<file path="src/rtl/exec_pkg.sv">
`default_nettype none
// ============================================================================
// Module   : exec_pkg
// Brief    : Shared types and constants for the execute-stage multi-cycle
//            unit scheduler.
// Revision : 1.0
// ============================================================================
package exec_pkg;

    typedef enum logic [1:0] {
        IDLE  = 2'd0,
        RUN   = 2'd1,
        HOLD  = 2'd2,
        DRAIN = 2'd3
    } mc_state_e;

    localparam logic MC_DIV = 1'b0;
    localparam logic MC_FPU = 1'b1;

    localparam int          DEF_TIMEOUT_CYCLES = 64;
    localparam logic [31:0] C_ABORT_RESULT     = 32'hFFFF_FFFF;

endpackage
`default_nettype wire

</file>
<file path="src/rtl/mc_timeout_ctr.sv">
`default_nettype none
// ============================================================================
// Module   : mc_timeout_ctr
// Brief    : Clearable, saturating cycle counter with an expired flag.
// Revision : 1.0
// ============================================================================
module mc_timeout_ctr
    import exec_pkg::*;
#(
    parameter int LIMIT = DEF_TIMEOUT_CYCLES
) (
    input  logic clk_i,
    input  logic reset_i,
    input  logic i_clr,
    input  logic i_en,
    output logic o_expired
);

    localparam int W = $clog2(LIMIT + 1);

    logic [W-1:0] r_count;

    always_ff @(posedge clk_i) begin
        if (reset_i || i_clr) begin
            r_count <= '0;
        end else if (i_en && (r_count != W'(LIMIT))) begin
            r_count <= r_count + 1'b1;
        end
    end

    // >= keeps the flag asserted once saturated, so an abort is never missed
    assign o_expired = (r_count >= W'(LIMIT - 1));

endmodule
`default_nettype wire

</file>
<file path="src/rtl/exec_mc_scheduler.sv">
`default_nettype none
// ============================================================================
// Module   : exec_mc_scheduler
// Brief    : Issues start pulses to the divider/FPU, stalls the pipe while
//            they run, holds the result and drains flushed operations.
// Revision : 1.0
// ============================================================================
module exec_mc_scheduler
    import exec_pkg::*;
#(
    parameter int TIMEOUT_CYCLES = DEF_TIMEOUT_CYCLES,
    parameter int CNT_W          = 32
) (
    input  logic             clk_i,
    input  logic             reset_i,
    input  logic             E_valid_i,
    input  logic             E_isDIV_i,
    input  logic             E_isFPU_i,
    input  logic             E_hazard_i,
    input  logic             E_stall_i,
    input  logic             E_flush_i,
    output logic             div_start_o,
    input  logic             div_done_i,
    input  logic [31:0]      div_result_i,
    output logic             fpu_start_o,
    input  logic             fpu_done_i,
    input  logic [31:0]      fpu_result_i,
    output logic             mc_busy_o,
    output logic             mc_resultValid_o,
    output logic [31:0]      mc_result_o,
    output logic             timeout_o,
    output logic [CNT_W-1:0] mc_stallCycles_o
);

    mc_state_e   r_state;
    logic        r_sel;
    logic [31:0] r_result;
    logic        r_timeout;
    logic [CNT_W-1:0] r_stall_cnt;

    logic        w_want;
    logic        w_issue;
    logic        w_sel_new;
    logic        w_done;
    logic [31:0] w_unit_result;
    logic        w_expired;
    logic        w_drain_exit;

    assign w_want    = E_valid_i & (E_isDIV_i | E_isFPU_i);
    assign w_issue   = !reset_i & (r_state == IDLE) & w_want & !E_hazard_i & !E_flush_i;
    assign w_sel_new = E_isDIV_i ? MC_DIV : MC_FPU;

    assign div_start_o = w_issue & (w_sel_new == MC_DIV);
    assign fpu_start_o = w_issue & (w_sel_new == MC_FPU);

    // Only the unit latched at issue may complete the operation
    assign w_done        = (r_sel == MC_DIV) ? div_done_i   : fpu_done_i;
    assign w_unit_result = (r_sel == MC_DIV) ? div_result_i : fpu_result_i;
    assign w_drain_exit  = (r_state == DRAIN) & (w_done | w_expired);

    assign mc_busy_o = !reset_i &
                       (w_issue | (r_state == RUN) | ((r_state == DRAIN) & w_want));

    mc_timeout_ctr #(
        .LIMIT (TIMEOUT_CYCLES)
    ) u_timeout_ctr (
        .clk_i     (clk_i),
        .reset_i   (reset_i),
        .i_clr     (w_issue | w_drain_exit),
        .i_en      ((r_state == RUN) | (r_state == DRAIN)),
        .o_expired (w_expired)
    );

    always_ff @(posedge clk_i) begin
        if (reset_i) begin
            r_state   <= IDLE;
            r_sel     <= MC_DIV;
            r_result  <= '0;
            r_timeout <= 1'b0;
        end else begin
            case (r_state)
                IDLE: begin
                    if (w_issue) begin
                        r_state <= RUN;
                        r_sel   <= w_sel_new;
                    end
                end
                RUN: begin
                    // Flush wins over a same-cycle done; that result is dropped
                    if (E_flush_i) begin
                        r_state <= DRAIN;
                    end else if (w_done) begin
                        r_state  <= HOLD;
                        r_result <= w_unit_result;
                    end else if (w_expired) begin
                        r_state   <= HOLD;
                        r_result  <= C_ABORT_RESULT;
                        r_timeout <= 1'b1;
                    end
                end
                HOLD: begin
                    if (!E_stall_i || E_flush_i) begin
                        r_state <= IDLE;
                    end
                end
                DRAIN: begin
                    if (w_done) begin
                        r_state <= IDLE;
                    end else if (w_expired) begin
                        r_state   <= IDLE;
                        r_timeout <= 1'b1;
                    end
                end
                default: r_state <= IDLE;
            endcase
        end
    end

    always_ff @(posedge clk_i) begin
        if (reset_i) begin
            r_stall_cnt <= '0;
        end else if (mc_busy_o) begin
            r_stall_cnt <= r_stall_cnt + 1'b1;
        end
    end

    assign mc_resultValid_o = (r_state == HOLD);
    assign mc_result_o      = r_result;
    assign timeout_o        = r_timeout;
    assign mc_stallCycles_o = r_stall_cnt;

endmodule
`default_nettype wire

</file>
<file path="config.mk">
export PLATFORM = asap7
export DESIGN_NAME = exec_mc_scheduler
export DESIGN_NICKNAME = d
export VERILOG_FILES = /design/src/rtl/exec_pkg.sv /design/src/rtl/mc_timeout_ctr.sv /design/src/rtl/exec_mc_scheduler.sv
export SDC_FILE = /design/constraint.sdc
export NUM_CORES = 1
export LEC_CHECK = 0
export BUFFER_PORTS_ARGS = -buffer_cell BUFx3_ASAP7_75t_R
export CAP_MARGIN = 20
export CORE_MARGIN = 2.5
export CORE_UTILIZATION = 50
export CORNER = TC
export DETAILED_ROUTE_END_ITERATION = 10
export PLACE_DENSITY_LB_ADDON = 0.1
export SLEW_MARGIN = 20
export SYNTH_ARGS = -nofsm -noshare
export SYNTH_HDL_FRONTEND = slang
export SYNTH_SLANG_ARGS = --single-unit
</file>
<file path="constraint.sdc">
# times in ps, capacitances in fF
create_clock -name clk_i -period 510 [get_ports clk_i]
set_input_delay 102 -clock clk_i [delete_from_list [all_inputs] [get_ports clk_i]]
set_output_delay 102 -clock clk_i [all_outputs]
set_load 2 [all_outputs]
</file>
### Word-level counts from Yosys, hierarchy flattened

Index checks and enable logic that the tools add are counted.

* flip-flop bits (word level): 75
* output and inout bits: 69
* word-level logic and storage cells: 66

* add/subtract/negate cells: 2
* magnitude comparators: 1
* eq/ne operators: 9
* multiplexer cells: 17
* bitwise gates (word level): 17
* reductions and logical operators: 14

Operators with widths (number)
* 32-bit 2-to-1 mux: 3
* 32-bit by 1-bit adder with 32-bit output (second input constant): 1
* 2-bit 2-to-1 mux: 7
* 1-bit AND: 10
* 2-bit one-hot mux with 4 select lines: 1
* 7-bit by 1-bit adder with 7-bit output (second input constant): 1
* 7-bit by 6-bit greater-or-equal comparator with 1-bit output (second input constant): 1
* 7-bit != test (second input constant): 1
* 1-bit OR: 6
* 1-bit 2-to-1 mux: 5
* 2-bit == test (second input constant): 2
* 1-bit logical NOT: 4
* 2-bit != test (second input constant): 2
* 4-bit != test (second input constant): 1
* 2-bit AND reduction: 2
* 4-bit AND reduction: 1
* 2-bit nonzero test: 2
* 3-bit != test (second input constant): 1
* 3-bit AND reduction: 1
* 2-bit by 1-bit == test with 1-bit output (second input constant): 1
* 2-bit logical NOT: 1
* 1-bit logical OR: 2
* 2-bit by 1-bit != test with 1-bit output (second input constant): 1
* 1-bit one-hot mux with 2 select lines: 1
* 2 further kinds: 2

### Depth between registers and ports, before layout

Gate-level depths: netlist (run 1).

* word-level depth: 8
* mapped depth: 7

### Hierarchy

A second synthesis (run 1) with hierarchy kept.

* cell total of the unflattened synthesis: 540
* area total of the unflattened synthesis: 64.385 um^2

Modules (own cells, without submodules)
* exec_mc_scheduler: times used 1, cells an instance 498, area an instance 58.539 um^2, seq. area each 19.829 um^2
* mc_timeout_ctr: times used 1, cells an instance 42, area an instance 5.847 um^2, seq. area each 2.041 um^2

### Worst setup path before layout (run 1)

No wires, ideal clock.

* path kind: input-to-output
* from: in reset_i
* to: out mc_busy_o
* arrival: 276.8 ps
* setup slack: 131.2 ps
* stages on the path: 5
* buffers on the path: 2
* path through: BUFx2 > OR5x1 > OAI21x1 > BUFx2 > AND2x2

* longest elaborated chain between the ends: 8

Ends and longest elaborated chain
* start: declaration: line exec_mc_scheduler.sv:15 `input logic reset_i,`
* 1-bit logical NOT (*): line exec_mc_scheduler.sv:50, exec_mc_scheduler.sv:61
* 1-bit AND (4 in series): line exec_mc_scheduler.sv:50 `assign w_issue = !reset_i & (r_state == IDLE) & w_want & !E_hazard_i & !E_flush_i;`
* 1-bit OR (2 in series): line exec_mc_scheduler.sv:62 `(w_issue | (r_state == RUN) | ((r_state == DRAIN) & w_want));`
* 1-bit AND (*): line exec_mc_scheduler.sv:61 `assign mc_busy_o = !reset_i &`
* end: declaration: line exec_mc_scheduler.sv:28 `output logic mc_busy_o,`

Mark *: on every way between the ends. The rest lies on a longest branch, timed or not.

### Worst setup path after layout (run 1)

* from: reg r_state[1]
* to: out fpu_start_o

* longest elaborated chain between the ends: 6

Ends and longest elaborated chain
* start: declaration: line exec_mc_scheduler.sv:35 `mc_state_e r_state;`
* start signal: assignment: line exec_mc_scheduler.sv:76 `r_state <= IDLE;`
* start signal: assignment: line exec_mc_scheduler.sv:84 `r_state <= RUN;`
* start signal: assignment: line exec_mc_scheduler.sv:91 `r_state <= DRAIN;`
* 2-bit logical NOT: line exec_mc_scheduler.sv:50
* 1-bit AND (4 in series): line exec_mc_scheduler.sv:50
* 1-bit AND: line exec_mc_scheduler.sv:54 `assign fpu_start_o = w_issue & (w_sel_new == MC_FPU);`
* end: declaration: line exec_mc_scheduler.sv:25 `output logic fpu_start_o,`

No other way between the ends.

==> results of run 1 <==
## how the worst min path moves through the flow
stage | slack, ps | cells past startpoint | start | to
after floorplan | 52 | 1 | timeout_o | timeout_o
after global placement | 54 | 1 | timeout_o | timeout_o
after detailed placement | 54 | 1 | timeout_o | timeout_o
after CTS | 54 | 1 | timeout_o | timeout_o
after global routing | 55 | 1 | timeout_o | timeout_o
final | 54 | 1 | timeout_o | timeout_o
## area by class of cell
type | count | area share
clock buffer | 15 | 0.0277
inverter | 110 | 0.0619
multi-input combinational | 288 | 0.433
timing repair buffer | 148 | 0.166
tap | 80 | 0.0299
clock inverter | 1 | 0.000935
sequential | 75 | 0.281
## logic make-up (layout without fill, tap and decap cells)
group / count (synthesis) / after routing / synth area share
buf+inv: 144 / 274 / 0.118
compound gates: 129 / 129 / 0.298
simple gates: 158 / 158 / 0.235
flops: 75 / 75 / 0.347
xor+xnor: 1 / 1 / 0.00254
## worst reg2reg max path, stage delays in order (launching register included)
cell and delay, ps:
DFFHQNx1 75, OR5x1 68, OR4x1 72, OR2x2 47, OR5x1 55, AOI21x1 14
## power by group
group | internal (W) | total (W) | switching, W | leakage [nW]
registers | 0.000175 | 0.000176 | 0.00000104 | 16.4
clock network | 0.0000819 | 0.000145 | 0.0000631 | 2.99
logic | 0.0000168 | 0.0000338 | 0.0000170 | 56.7
total | 0.000274 | 0.000355 | 0.0000811 | 76.1
## synth_stat cells (10+ instances only)
cell	count
INVx1	110
DFFHQNx1	75
NAND2x1	40
OA211x2	34
AOI211x1	33
BUFx2	32
AND3x1	20
NOR2x1	17
OA21x2	17
OR3x1	16
OR4x1	16
OR5x1	14
OR2x2	13
AND4x1	12
AO21x1	11
AO31x2	10
OA31x2	10
## state kept, by name, indices dropped and copies added (netlist names)
name	cells
mc_result_o	32
mc_stallCycles_o	32
u_timeout_ctr.r_count	7
r_state	2
r_sel	1
timeout_o	1
## stage by stage
stage | instances | instance area, um^2 | hold WS (ps) | util | setup WS [ps]
floorplan | 507 | 63.1 | 52.0 | - | 131
global placement | 701 | 75.7 | 53.9 | 0.627 | 137
detailed placement | 701 | 75.7 | 53.7 | 0.627 | 132
CTS | 717 | 78.0 | 54.0 | 0.646 | 103
global route | 717 | 78.0 | 54.6 | 0.646 | 90.3
finish | 717 | 78.0 | 53.6 | 0.646 | 102
## routing by layer
layer  wire length, um  track usage  up-vias
M5                 138       0.0396        0
M2                 510        0.131     2574
M7                   0            0        -
M1                   -            -     2003
M6                   0            0        0
M3                 705        0.131      306
M4                 237       0.0545      107
==> results.json, run 1 <==
{
  "synth_ff_type": "DFFHQNx1",
  "ff2ff_setup_slack_ps": 163,
  "synth_top_cells_by_area": "DFFHQNx1 35%, AOI211x1 9.2%, INVx1 7.6%, OA211x2 6.3%, NAND2x1 5.5%",
  "ff2ff_path_depth": 5,
  "crit_type": "flop to output pin",
  "core_um2": 121,
  "finalCriticalPeriod_ps": 408,
  "ctsResizeCount": 0,
  "dr.pass1.iters": 4,
  "cp.arrival_ps": 306,
  "worstPathRequired_ps": 408,
  "num-fill-cells": 667,
  "tns_ps": 0,
  "outcome": "completed",
  "drt_iter0_markers": 117,
  "ys_seq_elements": 75,
  "yosysTopAreaCell": "DFFHQNx1",
  "post-cts-setup-buffer-count": 0,
  "synth_cells": 507,
  "viasPerCell": 6.96,
  "wl_per_cell_um": 2.22,
  "io_buffers": 142,
  "finalSetupViolCount": 0,
  "fin_nets": 706,
  "num_vias": 4990,
  "fmax_mhz": 2450,
  "p_per_area_nw_per_um2": 4550,
  "io_pins": 143,
  "worst_pin_slew_ps": 212,
  "grt_setup_unrepaired": "false",
  "multi_input_area_um2": 33.8,
  "die_w_um": 16.2,
  "mostFrequentLayoutCell": "BUFx3",
  "slowest_delay_ps": 77,
  "num_antenna_cells": 0,
  "slew-limit-headroom": 0.339,
  "clk_path_buf_depth": 2,
  "seq_area_frac_synth": 0.347,
  "power_w": 0.000355,
  "synth_cell_types": 25,
  "path_depth": 5,
  "crit_chain": "INVx1 -> OR5x1 -> OR2x2 -> NOR2x1 -> BUFx3",
  "critPathBufInv": 2,
  "p_leak_nw": 76.1,
  "syn_avg_cell_area_um2": 0.124,
  "min_period_over_period": 0.800,
  "final_max_slew_viol_count": 0,
  "gp_congestion": 0.551,
  "crit_start": "r_state[1]",
  "hold_viol_final": 0,
  "async_flop_share": 0,
  "grt_pass1_vias": 4717,
  "clk_pin_slew_ps": 26,
  "synth_area_um2": 63.1,
  "max_cap_violations": 0,
  "cts_tree": "done",
  "skew_ps": 4.58,
  "yosysWarnings": 1,
  "grt_usage": 0.0717,
  "antenna_left": 0,
  "cts_made_buffers": 9,
  "cp_slowest_cell": "DFFHQNx1",
  "dp_hpwl_mm": 1.23,
  "clock-sinks": 75,
  "overflow": 0,
  "hp-class": "flop to flop",
  "synth_top_area_frac": 0.347,
  "ir_drop_mv": 3.27,
  "drive_gt1_frac": 0.399,
  "final_cell_mix": "148 x BUFx3, 109 x INVx1, 75 x DFFHQNx1",
  "startpoint_type": "flop",
  "cts_hold_buf": 0,
  "critPathTopFamily": "simple AND/OR/NAND/NOR gates",
  "r2r-start": "mc_stallCycles_o[0]",
  "h-tree-depth": 3,
  "syn_to_final_growth_pct": 23.6,
  "grt_first_pass_wirelength_mm": 2.42,
  "wl_mm": 1.59,
  "grt_max_degree": 66,
  "crit_end": "fpu_start_o",
  "r2r_end": "mc_stallCycles_o[21]",
  "chipHeight_um": 16.2,
  "synth_nets": 581,
  "drc": 0,
  "final-seq-area_um2": 21.9,
  "clkLatencyLatePin_ps": 65,
  "path_max_fanout": 7,
  "cp-end-kind": "output pin",
  "start_util": 0.522,
  "num_rows": 40,
  "clockRootBuffer": "BUFx4",
  "die_area_um2": 263
}
Note: power is estimated with default switching activity, not from simulation.
==> inputs of run 2 (changes only) <==
--- a/config.mk
+++ b/config.mk
@@ -8,7 +8,7 @@
 export BUFFER_PORTS_ARGS = -buffer_cell BUFx3_ASAP7_75t_R
 export CAP_MARGIN = 20
 export CORE_MARGIN = 2.5
-export CORE_UTILIZATION = 50
+export CORE_UTILIZATION = 48
 export CORNER = TC
 export DETAILED_ROUTE_END_ITERATION = 10
 export PLACE_DENSITY_LB_ADDON = 0.1
==> constraint.sdc (replaced) <==
# times in ps, capacitances in fF
create_clock -name clk_i -period 350 [get_ports clk_i]
set_input_delay 70 -clock clk_i [delete_from_list [all_inputs] [get_ports clk_i]]
set_output_delay 70 -clock clk_i [all_outputs]
set_load 2 [all_outputs]
==> results.json, run 2 (synthesized netlist as in run 1, its figures left out) <==
{
  "outcome": "completed",
  "dp_hpwl_mm": 1.25,
  "chipHeight_um": 16.5,
  "startpoint_type": "flop",
  "num_vias": 5029,
  "hold_viol_final": 0,
  "fin_cells": 735,
  "clkLatencyLatePin_ps": 64,
  "num_antenna_cells": 0,
  "cts_hold_buf": 0,
  "path_max_fanout": 4,
  "cp.arrival_ps": 269,
  "max_cap_violations": 0,
  "viasPerCell": 6.84,
  "drive_gt1_frac": 0.415,
  "cts_made_buffers": 9,
  "drc": 0,
  "grt_pass1_vias": 4819,
  "p_per_area_nw_per_um2": 6220,
  "dp_cells": 717,
  "antenna_left": 0,
  "die_w_um": 16.5,
  "grt_max_degree": 66,
  "setup_ws_ps": 11.4,
  "start_util": 0.500,
  "clock-sinks": 75,
  "io_buffers": 142,
  "cts_tree": "done",
  "worst_hold_slack_ps": 37.1,
  "grt_setup_unrepaired": "false",
  "dr.pass1.iters": 2,
  "finalCriticalPeriod_ps": 339,
  "grt_first_pass_wirelength_mm": 2.44,
  "ir_drop_mv": 2.63,
  "place_ws_ps": 25.0,
  "mostFrequentLayoutCell": "BUFx3",
  "clk_pin_slew_ps": 24,
  "tns_ps": 0,
  "skew_ps": 3.98,
  "finalSetupViolCount": 0,
  "h-tree-depth": 3,
  "crit_type": "flop to output pin",
  "fin_nets": 722,
  "final_util": 0.629,
  "core_um2": 126,
  "overflow": 0,
  "num-fill-cells": 717,
  "syn_to_final_growth_pct": 25.8,
  "gp_congestion": 0.544,
  "die_area_um2": 271,
  "wl_per_cell_um": 2.13,
  "final_max_slew_viol_count": 0,
  "worstPathRequired_ps": 280,
  "clk_path_buf_depth": 2,
  "min_period_over_period": 0.967,
  "io_pins": 143,
  "final_cell_mix": "161 x BUFx3, 108 x INVx1, 75 x DFFHQNx1",
  "wl_mm": 1.57,
  "grt_usage": 0.0709,
  "worst_pin_slew_ps": 177,
  "p_leak_nw": 79.3,
  "drt_iter0_markers": 168,
  "hp-class": "input pin to flop",
  "cp-end-kind": "output pin",
  "clockRootBuffer": "BUFx4",
  "num_rows": 41,
  "slew-limit-headroom": 0.448,
  "fmax_mhz": 2950
}
## run 2: metrics by stage
| stage | area (um^2) | power, W |
|---|---|---|
| global placement | 77.2 | 0.000318 |
| CTS | 79.2 | 0.000497 |
| floorplan | 63.1 | 0.000292 |
| finish | 79.3 | 0.000493 |
| detailed placement | 77.2 | 0.000318 |
| global route | 79.3 | 0.000508 |
## run 2: timing repair
action | 4_1_cts | 5_1_grt
setup buffers | 0 | 2
hold endpoints to repair | 0 | 0
resized for setup | 0 | 1
setup endpoints to repair | 0 | 2
## run 2: area by class of cell
class                   instances  area (um^2)  share of cell area
multi-input cells             288         33.8               0.425
flip-flops and latches         75         21.9               0.276
inverters                     110         4.84              0.0610
clock buffers                  14         1.82              0.0230
well taps                      82         2.39              0.0301
repair buffers                164         14.5               0.183
clock inverters                 2        0.146             0.00184
## run 2: metal layers
layer | vias up | track usage | routed length (um)
M7 | - | 0 | 0
M4 | 107 | 0.0621 | 245
M3 | 267 | 0.133 | 703
M6 | 0 | 0 | 0
M2 | 2616 | 0.122 | 488
M5 | 4 | 0.0346 | 130
M1 | 2035 | - | -
## run 2: power breakdown
group          total [W]  internal [W]  leakage, nW  switching [W]
clock network   0.000186     0.0000975         2.49      0.0000886
registers       0.000256      0.000255         16.4     0.00000132
logic          0.0000511     0.0000258         60.4      0.0000253
## run 2: critical path, stage by stage (launching register included)
cell,delay [ps]
DFFHQNx1,58
INVx1,19
OR5x1,53
OR2x2,35
NOR2x1,16
BUFx3,22
## run 2: path summary, 6_finish.rpt
check	start	to	slack, ps	depth (start not counted)
setup / recovery	r_state[0]	fpu_start_o	11	5
hold / removal	E_isDIV_i	r_sel	37	3
setup reg to reg	mc_stallCycles_o[4]	mc_stallCycles_o[25]	21	5
hold reg to reg	timeout_o	timeout_o	53	1
